**src/rtl/gear_shift_pkg.sv**
```systemverilog
// rtl/gear_shift_pkg.sv - shared FSM state type and default timing constants for gear_shift_ctrl
package gear_shift_pkg;

    typedef enum logic [1:0] {
        IDLE     = 2'd0,
        ACT_UP   = 2'd1,
        ACT_DOWN = 2'd2,
        LOCKOUT  = 2'd3
    } shiftState_t;

    localparam int DEF_NUM_GEARS       = 6;
    localparam int DEF_SHIFT_CYCLES    = 5000000;
    localparam int DEF_NEUTRAL_CYCLES  = 2500000;
    localparam int DEF_DEBOUNCE_CYCLES = 500000;
    localparam int DEF_LOCKOUT_CYCLES  = 1000000;

    // Largest of the three timer loads; sizes the shared down-counter.
    function automatic int maxOf3(input int a, input int b, input int c);
        int m;
        m = a;
        if (b > m) m = b;
        if (c > m) m = c;
        return m;
    endfunction

endpackage

```
**src/rtl/btn_debounce.sv**
```systemverilog
// rtl/btn_debounce.sv - 2-flop synchroniser, level debouncer and rising-edge pulse for one button
module btn_debounce
    import gear_shift_pkg::*;
#(
    parameter int DEBOUNCE_CYCLES = DEF_DEBOUNCE_CYCLES
) (
    input  logic clk,
    input  logic rst_n,
    input  logic btnAsync,
    output logic btnRise
);

    localparam int CNT_W = $clog2(DEBOUNCE_CYCLES + 1);
    localparam logic [CNT_W-1:0] CNT_LAST = CNT_W'(DEBOUNCE_CYCLES - 1);

    generate
        if (DEBOUNCE_CYCLES < 1) begin : gBadDebounce
            $fatal(1, "btn_debounce: DEBOUNCE_CYCLES must be at least 1");
        end
    endgenerate

    logic [1:0]       syncFf;
    logic             syncLevel;
    logic             stableLevel;
    logic [CNT_W-1:0] dbCnt;

    assign syncLevel = syncFf[1];

    // Bring the asynchronous button into the clk domain.
    always_ff @(posedge clk or negedge rst_n) begin
        if (!rst_n) begin
            syncFf <= 2'b00;
        end else begin
            syncFf <= {syncFf[0], btnAsync};
        end
    end

    // Accept a new level only after it has held for DEBOUNCE_CYCLES consecutive cycles;
    // flag a one-cycle pulse when the accepted level goes high.
    always_ff @(posedge clk or negedge rst_n) begin
        if (!rst_n) begin
            stableLevel <= 1'b0;
            dbCnt       <= '0;
            btnRise     <= 1'b0;
        end else begin
            btnRise <= 1'b0;
            if (syncLevel != stableLevel) begin
                if (dbCnt == CNT_LAST) begin
                    stableLevel <= syncLevel;
                    dbCnt       <= '0;
                    btnRise     <= syncLevel;
                end else begin
                    dbCnt <= dbCnt + CNT_W'(1);
                end
            end else begin
                dbCnt <= '0;
            end
        end
    end

endmodule

```
**src/rtl/gear_shift_ctrl.sv**
```systemverilog
// rtl/gear_shift_ctrl.sv - sequential gearbox shift controller with timed actuator pulses and lockout
module gear_shift_ctrl
    import gear_shift_pkg::*;
#(
    parameter int NUM_GEARS       = DEF_NUM_GEARS,
    parameter int SHIFT_CYCLES    = DEF_SHIFT_CYCLES,
    parameter int NEUTRAL_CYCLES  = DEF_NEUTRAL_CYCLES,
    parameter int DEBOUNCE_CYCLES = DEF_DEBOUNCE_CYCLES,
    parameter int LOCKOUT_CYCLES  = DEF_LOCKOUT_CYCLES
) (
    input  logic                           clk,
    input  logic                           rst_n,
    input  logic                           up_btn,
    input  logic                           down_btn,
    input  logic                           neutral_btn,
    output logic                           up_out,
    output logic                           down_out,
    output logic [$clog2(NUM_GEARS+1)-1:0] gear,
    output logic [NUM_GEARS:0]             gear_led,
    output logic                           busy
);

    localparam int GW      = $clog2(NUM_GEARS + 1);
    localparam int LED_W   = NUM_GEARS + 1;
    localparam int CNT_MAX = maxOf3(SHIFT_CYCLES, NEUTRAL_CYCLES, LOCKOUT_CYCLES);
    localparam int CNT_W   = $clog2(CNT_MAX) + 1;

    // Counter loads are length-1 so the pulse lasts exactly the requested cycle count.
    localparam logic [CNT_W-1:0] SHIFT_LOAD   = CNT_W'(SHIFT_CYCLES - 1);
    localparam logic [CNT_W-1:0] NEUTRAL_LOAD = CNT_W'(NEUTRAL_CYCLES - 1);
    localparam logic [CNT_W-1:0] LOCKOUT_LOAD = CNT_W'(LOCKOUT_CYCLES - 1);
    localparam logic [GW-1:0]    TOP_GEAR     = GW'(NUM_GEARS);

    generate
        if (NUM_GEARS < 1 || NUM_GEARS > 14) begin : gBadGears
            $fatal(1, "gear_shift_ctrl: NUM_GEARS must be in 1..14");
        end
        if (SHIFT_CYCLES < 1 || NEUTRAL_CYCLES < 1 || LOCKOUT_CYCLES < 1) begin : gBadTiming
            $fatal(1, "gear_shift_ctrl: SHIFT/NEUTRAL/LOCKOUT_CYCLES must be at least 1");
        end
        if (DEBOUNCE_CYCLES < 1) begin : gBadDebounce
            $fatal(1, "gear_shift_ctrl: DEBOUNCE_CYCLES must be at least 1");
        end
    endgenerate

    logic upRise;
    logic downRise;
    logic neutralRise;

    btn_debounce #(.DEBOUNCE_CYCLES(DEBOUNCE_CYCLES)) uUpDb (
        .clk     (clk),
        .rst_n   (rst_n),
        .btnAsync(up_btn),
        .btnRise (upRise)
    );

    btn_debounce #(.DEBOUNCE_CYCLES(DEBOUNCE_CYCLES)) uDownDb (
        .clk     (clk),
        .rst_n   (rst_n),
        .btnAsync(down_btn),
        .btnRise (downRise)
    );

    btn_debounce #(.DEBOUNCE_CYCLES(DEBOUNCE_CYCLES)) uNeutralDb (
        .clk     (clk),
        .rst_n   (rst_n),
        .btnAsync(neutral_btn),
        .btnRise (neutralRise)
    );

    shiftState_t      state;
    shiftState_t      stateNext;
    logic [CNT_W-1:0] cnt;
    logic [CNT_W-1:0] cntNext;
    logic [GW-1:0]    gearNext;
    logic [LED_W-1:0] ledNext;
    logic             upNext;
    logic             downNext;

    logic             reqUp;
    logic             reqDown;
    logic [CNT_W-1:0] reqLoad;
    logic [GW-1:0]    reqGear;

    // Translate a single button edge into the actuator direction, pulse length and target gear.
    // Neutral sits between 1 and 2 on the drum: from 0 the first gear is a down-stroke, and
    // neutral is reached with a half up-stroke from 1 or a half down-stroke from 2.
    always_comb begin
        reqUp   = 1'b0;
        reqDown = 1'b0;
        reqLoad = SHIFT_LOAD;
        reqGear = gear;
        unique case ({upRise, downRise, neutralRise})
            3'b100: begin
                if (gear == '0) begin
                    reqDown = 1'b1;
                    reqGear = GW'(1);
                end else if (gear < TOP_GEAR) begin
                    reqUp   = 1'b1;
                    reqGear = gear + GW'(1);
                end
            end
            3'b010: begin
                if (gear == '0) begin
                    reqDown = 1'b1;
                    reqGear = GW'(1);
                end else if (gear >= GW'(2) && NUM_GEARS >= 2) begin
                    reqDown = 1'b1;
                    reqGear = gear - GW'(1);
                end
            end
            3'b001: begin
                if (gear == GW'(1)) begin
                    reqUp   = 1'b1;
                    reqLoad = NEUTRAL_LOAD;
                    reqGear = '0;
                end else if (gear == GW'(2) && NUM_GEARS >= 2) begin
                    reqDown = 1'b1;
                    reqLoad = NEUTRAL_LOAD;
                    reqGear = '0;
                end
            end
            default: ;
        endcase
    end

    // Next-state logic: start a pulse from IDLE, time it out, then hold off for the lockout.
    always_comb begin
        stateNext = state;
        cntNext   = cnt;
        gearNext  = gear;
        upNext    = up_out;
        downNext  = down_out;
        unique case (state)
            IDLE: begin
                if (reqUp) begin
                    stateNext = ACT_UP;
                    upNext    = 1'b1;
                    cntNext   = reqLoad;
                    gearNext  = reqGear;
                end else if (reqDown) begin
                    stateNext = ACT_DOWN;
                    downNext  = 1'b1;
                    cntNext   = reqLoad;
                    gearNext  = reqGear;
                end
            end
            ACT_UP, ACT_DOWN: begin
                if (cnt == '0) begin
                    stateNext = LOCKOUT;
                    upNext    = 1'b0;
                    downNext  = 1'b0;
                    cntNext   = LOCKOUT_LOAD;
                end else begin
                    cntNext = cnt - CNT_W'(1);
                end
            end
            LOCKOUT: begin
                if (cnt == '0) begin
                    stateNext = IDLE;
                end else begin
                    cntNext = cnt - CNT_W'(1);
                end
            end
            default: stateNext = IDLE;
        endcase
        ledNext = LED_W'(1) << gearNext;
    end

    // State, timer, gear and registered actuator/indicator outputs.
    always_ff @(posedge clk or negedge rst_n) begin
        if (!rst_n) begin
            state    <= IDLE;
            cnt      <= '0;
            gear     <= '0;
            gear_led <= LED_W'(1);
            up_out   <= 1'b0;
            down_out <= 1'b0;
        end else begin
            state    <= stateNext;
            cnt      <= cntNext;
            gear     <= gearNext;
            gear_led <= ledNext;
            up_out   <= upNext;
            down_out <= downNext;
        end
    end

    assign busy = (state != IDLE);

endmodule

```
**config.mk**
```make
export PLATFORM = asap7
export DESIGN_NAME = gear_shift_ctrl
export DESIGN_NICKNAME = d
export VERILOG_FILES = /design/src/rtl/gear_shift_pkg.sv /design/src/rtl/btn_debounce.sv /design/src/rtl/gear_shift_ctrl.sv
export SDC_FILE = /design/constraint.sdc
export NUM_CORES = 1
export LEC_CHECK = 0
export ABC_AREA = 1
export BUFFER_PORTS_ARGS = -buffer_cell BUFx2_ASAP7_75t_R
export CAP_MARGIN = 15
export CORE_MARGIN = 2
export CORE_UTILIZATION = 55
export CORNER = TC
export CTS_CLUSTER_DIAMETER = 10
export DETAILED_ROUTE_END_ITERATION = 8
export PLACE_DENSITY_LB_ADDON = 0.15
export SLEW_MARGIN = 20
export SYNTH_ARGS = -nofsm -noshare
export SYNTH_HDL_FRONTEND = slang
export SYNTH_SLANG_ARGS = --single-unit
export TNS_END_PERCENT = 10
```
**constraint.sdc**
```tcl
# times in ps, capacitances in fF
create_clock -name clk -period 690 [get_ports clk]
set_input_delay 103.5 -clock clk [delete_from_list [all_inputs] [get_ports clk]]
set_output_delay 103.5 -clock clk [all_outputs]
set_load 2 [all_outputs]
```
==> results of run 1 <==
-- metal layers --
metal | GRT usage, % | part of all wire, % | vias up
M7 | 0 | 0 | -
M4 | 2.145 | 8.6 | 12
M6 | 0 | 0 | 0
M1 | - | - | 2327
M3 | 13.99 | 52 | 277
M2 | 14.25 | 38 | 3308
M5 | 1.184 | 1.1 | 0
-- layout by cell type (no fill, tap or decap), types with 6 or more instances in the layout --
master and n:
AND4x1 8, BUFx2 16, XOR2x2 17, XNOR2x2 6, AND2x2 26, BUFx4 9, OA21x2 13, NOR2x1 76
OR3x1 8, NOR3x1 15, NAND3x1 10, AO21x1 15, TIEHIx1 107, OR4x1 8, DFFASRHQNx1 107, AOI21x1 34
AND3x1 49, OAI21x1 56, NAND2x1 95, INVx1 113
-- logic make-up after synthesis --
family                    count (synthesis)  synth area share, %
and+or+nand+nor                         310                31.78
DFF                                     107                43.27
AOI/OAI and AO/OA                       120                14.33
buffers and inverters                   129                6.642
xor gates and xnor gates                 23                3.935
other                                     1              0.04666
-- Yosys cell counts, types with 10 or more instances --
library cell	number	area share (%)
NOR2x1	76	7.1
NAND2x1	95	8.9
NAND3x1	10	1.7
DFFASRHQNx1	107	43
OA21x2	13	1.4
INVx1	113	5.3
AND3x1	49	4.6
AO21x1	15	1.4
NOR3x1	15	2.6
XOR2x2	17	2.9
AOI21x1	34	4.2
AND2x2	26	2.4
OAI21x1	56	7.0
-- cell type report --
cell class	instances	share of cell area, %
well taps	94	2.651
inverters	117	5.006
multi-input cells	453	45.36
repair buffers	18	1.297
flip-flops and latches	107	39.23
clock inverters	5	0.7050
tie cells	107	4.526
clock buffers	11	1.227
-- flip-flops by register name (all words and copies together), names as in the netlist, 2 cells and up --
signal,flops
uUpDb.dbCnt,19
uDownDb.syncFf,2
uNeutralDb.syncFf,2
cnt,24
uNeutralDb.dbCnt,19
gear,3
uUpDb.syncFf,2
state,2
uDownDb.dbCnt,19
gear_led,7
-- path summary, 6_finish.rpt --
check	endpoint	cells past startpoint
setup / recovery	cnt[23]$_DFFE_PN0P_	9
min in group asynchronous	uDownDb.dbCnt[16]$_DFF_PN0_	1
setup reg to reg	cnt[23]$_DFFE_PN0P_	9
max in group asynchronous	uNeutralDb.dbCnt[16]$_DFF_PN0_	2
hold reg to reg	uDownDb.syncFf[1]$_DFF_PN0_	1
hold / removal	uNeutralDb.syncFf[0]$_DFF_PN0_	1
-- per-stage QoR --
stage,hold slack [ps],cell area [µm²],instances
after global routing,23.57,103.4,912
after global placement,46.68,101.4,896
after detailed placement,47.15,101.4,896
after floorplan,46.63,98.37,796
after CTS,27.47,103.4,912
final,30.09,103.4,912
-- power by group through the flow --
stage	combinational (mW)	clock [mW]	sequential, mW
final	0.0150	0.102	0.106
after global routing	0.0163	0.109	0.106
after CTS	0.0149	0.105	0.106
after detailed placement	0.0149	0	0.110
after global placement	0.0148	0	0.109
after floorplan	0.0101	0	0.109
-- critical path, cell delays in order (launching register included) --
cell and delay, ps:
DFFASRHQNx1 85, NAND2x2 29, NOR2x2 25, NAND2x2 38, NOR2x2 29, NAND2x2 21
NOR2x2 46, NOR2x2 57, INVx2 53, OAI21x1 25
==> key figures, run 1 <==
Clock network
  – CTS sink cnt: around 110
  – CTS tree: done
  – Total CTS buffers: 9
  – CTS max path bufs: 2
  – Hold Buf Count CTS: 0
  – Clock slew at reported path FFs: 32 ps
  – Post-CTS sizing: 0
  – Root Driver: BUFx4
  – Setup repair bufs after CTS: 0
  – Worst-skew pair later-pin latency: 69 ps
  – Maximum level of the CTS H-tree: 3

Power
  – Internal power: roughly 150 µW
  – Final Power: roughly 220 µW
  – Sw Ratio: between 30% and 40%
  – Combinational share of power: 6.7%
  – Power per cell area: approximately 2200 nW/µm²
  – Reg power frac: between 40% and 50%
  – Clock power share: roughly 46%
  – Net Sw Power: roughly 77 µW
  – Lkg Pwr: about 74 nW
  – VDD IR max: about 1.1 mV

Timing
  – Final setup fails: 0
  – Final Critical Period: approximately 440 ps
  – Final worst setup slack: 246.7 ps
  – Slew margin rel.: 32.37%
  – Setup TNS: 0 ps
  – Fmax: around 2300 MHz
  – Fin. max-slew vios: 0
  – Period Utilization, post-route: between 60% and 70%
  – Setup Skew: ~5.1 ps
  – RSZ-0062 raised after global routing: no
  – Fin. Hold Viols: 0
  – Worst-margin pin slew: about 220 ps

Yosys
  – Number of synthesized register bits: roughly 110
  – Async set-reset flop share out of synthesis: between 90% and 100%
  – Seq/Total Area, Yosys: between 40% and 50%
  – Top_reg_cell synth: DFFASRHQNx1
  – Syn Area/Cell: about 0.14 µm²
  – Yosys warning total: 1
  – Synth Instances: between 600 and 700
  – Distinct cell type count after synthesis: 27
  – Mapped Area: ~94 µm²

Critical path
  – Critical Path Start: cnt[0]$_DFFE_PN0P_
  – Worst r2r src: cnt[0]$_DFFE_PN0P_
  – Setup Crit Path Kind: reg -> reg
  – WP data required: between 700 and 800 ps
  – Worst Path Max Fanout: 18
  – Startpoint types: flop
  – Critical path endpoint category: flop
  – FF-to-FF setup slack: between 200 and 250 ps
  – WP data arrival: around 500 ps

Floorplanning
  – Die X: between 15 and 20 µm
  – Starting Density: 56.99%
  – Die area: 290.8 µm²
  – I/O Pins: 18
  – Floorplan Core Area: between 150 and 200 µm²
  – Die height: 17.05 µm
  – Core Rows: 47

Detailed routing
  – DR WL M3: 781 µm
  – 1st-pass router iterations: 2
  – DRT antenna net count: 0
  – Wire per inst: roughly 1.6 µm
  – WL final: roughly 1500 µm
  – DR vias: 5,924
  – Wire length on M2: about 570 µm
  – Via/cell ratio: around 6.5
  – DRT iter0 DRCs: between 100 and 150
  – Remaining DRCs: 0
  – M4 wire length: about 130 µm

Global routing
  – Tot GR Track Use: under 10%
  – Vias in the first global route: roughly 5,700
  – Remaining global-route overflow: 0
  – Largest net degree at the start of global routing: 59
  – First-pass GRT wire length: 2545 µm

Finish
  – Share of layout cells above drive strength 1: 13.69%
  – FF/Latch Area: between 40 and 50 µm²
  – Footprint of the multi-input gates: between 40 and 50 µm²
  – ANT cells: 0
  – Finished Core Util: between 60 and 70%
  – Fillers: ~870
  – Area Growth Syn to Fin: 10.31%
  – NumNets Final: approximately 820

Placement
  – GPL Wtd Cong: between 0.5 and 0.6
  – IO Port Bufs: 17
  – Pre-CTS setup slack: approximately 260 ps
  – Detailed placer's ending HPWL: about 1100 µm

Status
  – Status: completed

Min path
  – Worst min path class: in -> reg
  – Hold_sp: neutral_btn

Run
  – Total of max-cap violations: 0
(Power assumes the default switching activity.)
==> run 2: changes to the inputs <==
--- a/config.mk
+++ b/config.mk
@@ -5,7 +5,7 @@
 export SDC_FILE = /design/constraint.sdc
 export NUM_CORES = 1
 export LEC_CHECK = 0
-export ABC_AREA = 1
+export ABC_AREA = 0
 export BUFFER_PORTS_ARGS = -buffer_cell BUFx2_ASAP7_75t_R
 export CAP_MARGIN = 15
 export CORE_MARGIN = 2
==> constraint.sdc (replaced) <==
# times in ps, capacitances in fF
create_clock -name clk -period 380 [get_ports clk]
set_input_delay 57 -clock clk [delete_from_list [all_inputs] [get_ports clk]]
set_output_delay 57 -clock clk [all_outputs]
set_load 2 [all_outputs]
==> run 2 against run 1 <==
  * Flip-flop and latch count stayed put
  * First-iteration DRC count grew 91%
  * Sequential power grew 83%
  * Clock skew rose by 0.19 ps
  * Critical path depth shrank 2
  * Maximum frequency increased by 24%
  * Power is 84% higher
  * Non-clock buffer count up 31
  * Die area fell by 8.7%
  * Global-route usage is 0.15 points higher
  * Combinational power grew 84%
  * Design area is 7.8% lower
==> key figures, run 2 <==
Status
  – Status: completed (unchanged)

Floorplanning
  – Core Rows: 44 (was 47)
  – Starting Density: 57.36% (was 56.99%)
  – Die X: 16.30 µm (was 17.05 µm)
  – Floorplan Core Area: 145.0 µm² (was 164.5 µm²)
  – I/O Pins: 18 (unchanged)
  – Die height: 16.30 µm (was 17.05 µm)
  – Die area: 265.6 µm² (was 290.8 µm²)

Detailed routing
  – 1st-pass router iterations: 4 (was 2)
  – DR vias: 5,658 (was 5,924)
  – Wire per inst: 1.776 µm (was 1.643 µm)
  – DRT antenna net count: 0 (unchanged)
  – Remaining DRCs: 0 (unchanged)
  – Via/cell ratio: 7.037 (was 6.496)
  – WL final: 1428 µm (was 1498 µm)
  – DRT iter0 DRCs: 218 (was 114)

Critical path
  – Startpoint types: flop (unchanged)
  – R2R cell count: 7 (was 9)
  – Top delay family on crit path: compound AO/OA/AOI/OAI gates (was simple AND/OR/NAND/NOR gates)
  – Worst reg2reg endpoint: cnt[14]$_DFFE_PN0P_ (was cnt[23]$_DFFE_PN0P_)
  – Most frequent CP cell: OA211x2 (was NOR2x2)
  – Worst r2r src: uUpDb.btnRise$_DFF_PN0_ (was cnt[0]$_DFFE_PN0P_)
  – Cell Chain, Critical Path: INVx1 -> AND5x1 -> OR3x1 -> AO211x2 -> BUFx3 -> OA211x2 -> OA211x2 (was NAND2x2 -> NOR2x2 -> NAND2x2 -> NOR2x2 -> NAND2x2 -> NOR2x2 -> NOR2x2 -> INVx2 -> OAI21x1)
  – FF-to-FF setup slack: 22 ps (was 247 ps)
  – Critical path endpoint category: flop (unchanged)
  – Buf/Inv on CP: 2 (was 1)
  – Setup Crit Path Kind: reg -> reg (unchanged)
  – CP max stage delay: 90 ps (was 85 ps)
  – WP data arrival: 409 ps (was 491 ps)
  – Worst Path Max Fanout: 13 (was 18)
  – WP data required: 432 ps (was 738 ps)
  – CP max stage cell: DFFASRHQNx1 (unchanged)

Yosys
  – Async set-reset flop share out of synthesis: 100.0% (unchanged)
  – Number of synthesized register bits: 107 (unchanged)
  – Synth top area share: 48.77% (was 43.27%)
  – Main area contributors after synthesis: DFFASRHQNx1 49%, AND3x1 7.9%, NAND2x1 4.8% (was DFFASRHQNx1 43%, NAND2x1 8.9%, NOR2x1 7.1%)
  – Synth top cells by count: 107 x DFFASRHQNx1, 75 x AND3x1, 61 x INVx1 (was 113 x INVx1, 107 x DFFASRHQNx1, 95 x NAND2x1)
  – Mapped Area: 83.16 µm² (was 93.74 µm²)
  – Seq/Total Area, Yosys: 48.77% (was 43.27%)
  – Yosys top cell by area: DFFASRHQNx1 (unchanged)
  – Yosys warning total: 1 (unchanged)
  – Distinct cell type count after synthesis: 39 (was 27)
  – Most common cell in the netlist: DFFASRHQNx1 (was INVx1)
  – Synth Instances: 563 (was 690)
  – Top_reg_cell synth: DFFASRHQNx1 (unchanged)
  – Syn Area/Cell: 0.1477 µm² (was 0.1358 µm²)

Timing
  – Setup TNS: 0 ps (unchanged)
  – Fin. Hold Viols: 0 (unchanged)
  – Slew margin rel.: 51.65% (was 32.37%)
  – Period Utilization, post-route: 94.14% (was 64.24%)
  – Fmax: 2795 MHz (was 2256 MHz)
  – Worst-margin pin slew: 154.7 ps (was 216.4 ps)
  – Final worst setup slack: 22.26 ps (was 246.7 ps)
  – Hold Slack: 13.25 ps (was 30.09 ps)
  – Fin. max-slew vios: 0 (unchanged)
  – Final setup fails: 0 (unchanged)
  – RSZ-0062 raised after global routing: no (unchanged)
  – Final Critical Period: 357.7 ps (was 443.3 ps)
  – Setup Skew: 5.336 ps (was 5.149 ps)

Placement
  – Detailed placer's ending HPWL: 1028 µm (was 1125 µm)
  – IO Port Bufs: 17 (unchanged)
  – GPL Wtd Cong: 0.6245 (was 0.5568)
  – Placed cell area: 92.55 µm² (was 101.4 µm²)
  – Pre-CTS setup slack: 30.37 ps (was 259.6 ps)

Finish
  – Highest-count cells in the layout ignoring fill and taps: 107 x DFFASRHQNx1, 107 x TIEHIx1, 75 x AND3x1 (was 113 x INVx1, 107 x DFFASRHQNx1, 107 x TIEHIx1)
  – Share of layout cells above drive strength 1: 23.32% (was 13.69%)
  – Top reg by flops: cnt (unchanged)
  – Number of flip-flops in the largest register: 24 (unchanged)
  – ANT cells: 0 (unchanged)
  – Area Growth Syn to Fin: 14.59% (was 10.31%)
  – NumNets Final: 716 (was 818)
  – Design area: 95.29 µm² (was 103.4 µm²)

Clock network
  – Maximum level of the CTS H-tree: 3 (unchanged)
  – Post-CTS sizing: 0 (unchanged)
  – Root Driver: BUFx4 (unchanged)
  – CTS sink cnt: 107 (unchanged)
  – CTS max path bufs: 2 (unchanged)
  – CTS tree: done (unchanged)
  – Total CTS buffers: 9 (unchanged)
  – Worst-skew pair later-pin latency: 68 ps (was 69 ps)
  – Clock slew at reported path FFs: 31 ps (was 32 ps)

Global routing
  – Remaining global-route overflow: 0 (unchanged)
  – Vias in the first global route: 5,133 (was 5,706)
  – Largest net degree at the start of global routing: 45 (was 59)
  – GR Util M3: 14.31% (was 13.99%)
  – Tot GR Track Use: 6.679% (was 6.526%)
  – First-pass GRT wire length: 2390 µm (was 2545 µm)
  – M2 Use GR: 14.96% (was 14.25%)
  – GRT busiest layer: M2 (unchanged)
  – GR Layer Usage M4: 1.198% (was 2.145%)

Power
  – Final Power: 410.4 µW (was 222.9 µW)
  – Lkg Pwr: 74.91 nW (was 74.40 nW)
  – VDD IR max: 2.119 mV (was 1.135 mV)
  – Power per cell area: 4307 nW/µm² (was 2155 nW/µm²)

Min path
  – Worst min path class: in -> async (was in -> reg)

Run
  – Total of max-cap violations: 0 (unchanged)
## run 2: cell types whose count changed in the layout (fill, tap and decap cells not counted), moves of 29 or more
cell / change
AOI21x1: -30
NAND2x1: -49
OR3x1: +29
OAI21x1: -42
NOR2x1: -66
INVx1: -52
## run 2: logic make-up after synthesis
family / synth area share, %
XOR/XNOR: 4.050
buffers and inverters: 4.996
other: 0.05259
flip-flops: 48.77
AO/OA/AOI/OAI: 11.38
AND/OR/NAND/NOR: 30.75
## run 2: area by class of cell
cell class              instances  area [µm²]
tie cells                     107       4.680
fillers                       747       49.69
well taps                      88       2.566
repair buffers                 49       4.068
clock buffers                  11       1.327
flip-flops and latches        107       40.56
multi-input cells             374       38.40
clock inverters                 5      0.9040
inverters                      63       2.785
## run 2: how the worst max path moves through the flow
stage,startpoint,end,slack (ps),depth (start not counted)
finish,uUpDb.btnRise$_DFF_PN0_,cnt[14]$_DFFE_PN0P_,22,7
global route,uUpDb.btnRise$_DFF_PN0_,cnt[14]$_DFFE_PN0P_,16,7
CTS,cnt[9]$_DFFE_PN0P_,cnt[14]$_DFFE_PN0P_,23,6
detailed placement,cnt[9]$_DFFE_PN0P_,cnt[19]$_DFFE_PN0P_,30,6
global placement,cnt[9]$_DFFE_PN0P_,cnt[19]$_DFFE_PN0P_,36,6
floorplan,uDownDb.dbCnt[0]$_DFF_PN0_,uDownDb.dbCnt[18]$_DFF_PN0_,14,6
## run 2: power by group
part	switching [mW]	internal, mW
clock network	0.116	0.0728
registers	0.00345	0.190
logic	0.0198	0.00774
total	0.140	0.271
## run 2: layer usage
| metal | part of all wire, % | up-vias | wire length (µm) |
|---|---|---|---|
| M1 | - | 2148 | - |
| M2 | 36 | 3157 | 518 |
| M3 | 54 | 318 | 769 |
| M4 | 7.8 | 35 | 111 |
| M5 | 2.0 | 0 | 28 |
| M6 | 0 | 0 | 0 |
| M7 | 0 | - | 0 |
## run 2: what timing repair did
action / in CTS / in global routing
endpoints found under the hold margin: 3 / 3
hold buffers: 6 / 1
setup buffers: 0 / 0
## run 2: per-stage QoR
stage | util [%] | instances
floorplan | - | 669
global placement | 63.84 | 781
detailed placement | 63.84 | 781
CTS | 65.68 | 803
global route | 65.73 | 804
finish | 65.73 | 804
==> run 3: changes to the inputs <==
--- a/config.mk
+++ b/config.mk
@@ -9,7 +9,7 @@
 export BUFFER_PORTS_ARGS = -buffer_cell BUFx2_ASAP7_75t_R
 export CAP_MARGIN = 15
 export CORE_MARGIN = 2
-export CORE_UTILIZATION = 55
+export CORE_UTILIZATION = 56
 export CORNER = TC
 export CTS_CLUSTER_DIAMETER = 10
 export DETAILED_ROUTE_END_ITERATION = 8
==> run 3 against run 2 <==
  * Non-clock buffer count fell by 1
  * Count of clock-buffer cells in the layout grew 2
  * Core utilization rose by 0.39 points
  * Sequential share of layout area rose by 0.12 points
  * Largest cell class unchanged
==> key figures, run 3 (synthesis results as in run 2) <==
Detailed routing
  – Wire per inst: 1.742 µm (was 1.776 µm)
  – DRT iter0 DRCs: 114 (was 218)
  – DRT antenna net count: 0 (unchanged)
  – DR vias: 5,671 (was 5,658)
  – 1st-pass router iterations: 4 (unchanged)
  – Remaining DRCs: 0 (unchanged)
  – M4 wire length: 111 µm (unchanged)
  – Max Used Layer: M5 (unchanged)
  – DR WL M3: 733 µm (was 769 µm)
  – Via/cell ratio: 7.062 (was 7.037)
  – Wire length on M2: 537 µm (was 518 µm)
  – WL final: 1399 µm (was 1428 µm)

Floorplanning
  – Starting Density: 57.87% (was 57.36%)
  – Floorplan Core Area: 143.7 µm² (was 145.0 µm²)
  – Die area: 262.0 µm² (was 265.6 µm²)
  – Die height: 16.19 µm (was 16.30 µm)
  – Die X: 16.19 µm (was 16.30 µm)
  – I/O Pins: 18 (unchanged)
  – Core Rows: 44 (unchanged)

Power
  – VDD IR max: 2.280 mV (was 2.119 mV)
  – Power per cell area: 4357 nW/µm² (was 4307 nW/µm²)
  – Lkg Pwr: 74.81 nW (was 74.91 nW)

Global routing
  – Vias in the first global route: 5,192 (was 5,133)
  – First-pass GRT wire length: 2359 µm (was 2390 µm)
  – Tot GR Track Use: 6.544% (was 6.679%)
  – Remaining global-route overflow: 0 (unchanged)
  – Largest net degree at the start of global routing: 70 (was 45)

Critical path
  – Worst Path Max Fanout: 9 (was 13)
  – WP data required: 431 ps (was 432 ps)
  – WP data arrival: 408 ps (was 409 ps)
  – Setup Crit Path Kind: reg -> reg (unchanged)
  – Startpoint types: flop (unchanged)
  – Critical path endpoint category: flop (unchanged)
  – R2R cell count: 6 (was 7)

Placement
  – Placed Cells: 780 (was 781)
  – IO Port Bufs: 17 (unchanged)
  – Detailed placer's ending HPWL: 1000 µm (was 1028 µm)
  – GPL Wtd Cong: 0.5407 (was 0.6245)

Finish
  – NumNets Final: 715 (was 716)
  – Number of flip-flops in the largest register: 24 (unchanged)
  – Share of layout cells above drive strength 1: 23.22% (was 23.32%)
  – Top reg by flops: cnt (unchanged)
  – Footprint of the multi-input gates: 38.40 µm² (unchanged)
  – Fillers: 732 (was 747)
  – Highest-count cells in the layout ignoring fill and taps: 107 x DFFASRHQNx1, 107 x TIEHIx1, 75 x AND3x1 (unchanged)
  – Final std cells w/o fill: 803 (was 804)
  – FF/Latch Area: 40.56 µm² (unchanged)
  – Area Growth Syn to Fin: 14.25% (was 14.59%)
  – ANT cells: 0 (unchanged)

Status
  – Status: completed (unchanged)

Clock network
  – Total CTS buffers: 9 (unchanged)
  – CTS sink cnt: 107 (unchanged)
  – Post-CTS sizing: 0 (unchanged)
  – Maximum level of the CTS H-tree: 3 (unchanged)
  – Worst-skew pair later-pin latency: 68 ps (about the same)
  – Root Driver: BUFx4 (unchanged)
  – Clock slew at reported path FFs: 31 ps (about the same)
  – CTS max path bufs: 2 (unchanged)
  – CTS tree: done (unchanged)

Timing
  – Final setup fails: 0 (unchanged)
  – Fin. max-slew vios: 0 (unchanged)
  – Setup Skew: 4.849 ps (was 5.336 ps)
  – Worst-margin pin slew: 139.6 ps (was 154.7 ps)
  – Fin. Hold Viols: 0 (unchanged)
  – Final Critical Period: 357.1 ps (was 357.7 ps)
  – Slew margin rel.: 56.39% (was 51.65%)
  – Fmax: 2801 MHz (was 2795 MHz)
  – Period Utilization, post-route: 93.97% (was 94.14%)
  – RSZ-0062 raised after global routing: no (unchanged)
  – Setup TNS: 0 ps (unchanged)

Run
  – Total of max-cap violations: 0 (unchanged)

Min path
  – Worst min path class: in -> async (unchanged)
[run 3: cell types whose count changed in the layout (fill, tap and decap cells not counted)]
cell / before / now
BUFx6f: 2 / 1
BUFx8: 0 / 1
CKINVDCx5p33: 2 / 1
INVx5: 0 / 2
INVx4: 3 / 0
BUFx2: 23 / 24
[run 3: per-stage QoR]
| step | utilization, % | worst slack [ps] | total power, mW | hold slack [ps] | area, µm² |
|---|---|---|---|---|---|
| 2_1_floorplan | - | 13.55 | 0.2172 | 30.33 | 87.80 |
| 3_3_place_gp | 64.31 | 38.58 | 0.2256 | 47.02 | 92.41 |
| 3_5_place_dp | 64.31 | 33.40 | 0.2260 | 47.41 | 92.41 |
| 4_1_cts | 66.02 | 26.24 | 0.4163 | 0.4264 | 94.87 |
| 5_1_grt | 66.12 | 14.23 | 0.4281 | 12.27 | 95.02 |
| 6_report | 66.12 | 22.92 | 0.4140 | 11.29 | 95.02 |
[run 3: report_power, final]
| group | internal (mW) | switching [mW] | leakage (nW) |
|---|---|---|---|
| registers | 0.190 | 0.00354 | 15.4 |
| clock network | 0.0816 | 0.112 | 2.39 |
| logic | 0.00736 | 0.0196 | 57.0 |
[run 3: critical path, stage by stage, from the launching register on]
cell and delay [ps]:
DFFASRHQNx1 76, AND4x1 51, AND5x1 67, BUFx3 34, AND3x1 54, OR3x1 33
OA22x2 24
[run 3: final cells by class]
class                   count  share of cell area, %
multi-input cells         374                  40.42
repair buffers             48                  4.128
clock buffers              13                  1.657
clock inverters             3                 0.5524
well taps                  88                  2.701
tie cells                 107                  4.926
flip-flops and latches    107                  42.69
inverters                  63                  2.931
[run 3: final timing paths]
kind                       slack, ps                 startpoint                           to
min                               11                      rst_n        gear_led[4]$_DFF_PN0_
max                               23         cnt[9]$_DFFE_PN0P_          cnt[22]$_DFFE_PN0P_
max in group asynchronous        251                      rst_n  uDownDb.dbCnt[12]$_DFF_PN0_
max reg2reg                       23         cnt[9]$_DFFE_PN0P_          cnt[22]$_DFFE_PN0P_
min in group clk                  19                   down_btn  uDownDb.syncFf[0]$_DFF_PN0_
min reg2reg                       43  uUpDb.syncFf[0]$_DFF_PN0_    uUpDb.syncFf[1]$_DFF_PN0_
[run 3: timing repair]
item | 4_1_cts | 5_1_grt
hold buffers | 5 | 2
endpoints found under the hold margin | 5 | 2
setup buffers | 0 | 0
[run 3: per-layer routing]
| metal | vias to the layer above | global-route usage [%] |
|---|---|---|
| M7 | - | 0 |
| M6 | 0 | 0 |
| M5 | 0 | 1.015 |
| M4 | 20 | 2.087 |
| M3 | 298 | 13.72 |
| M2 | 3207 | 14.89 |
| M1 | 2146 | - |
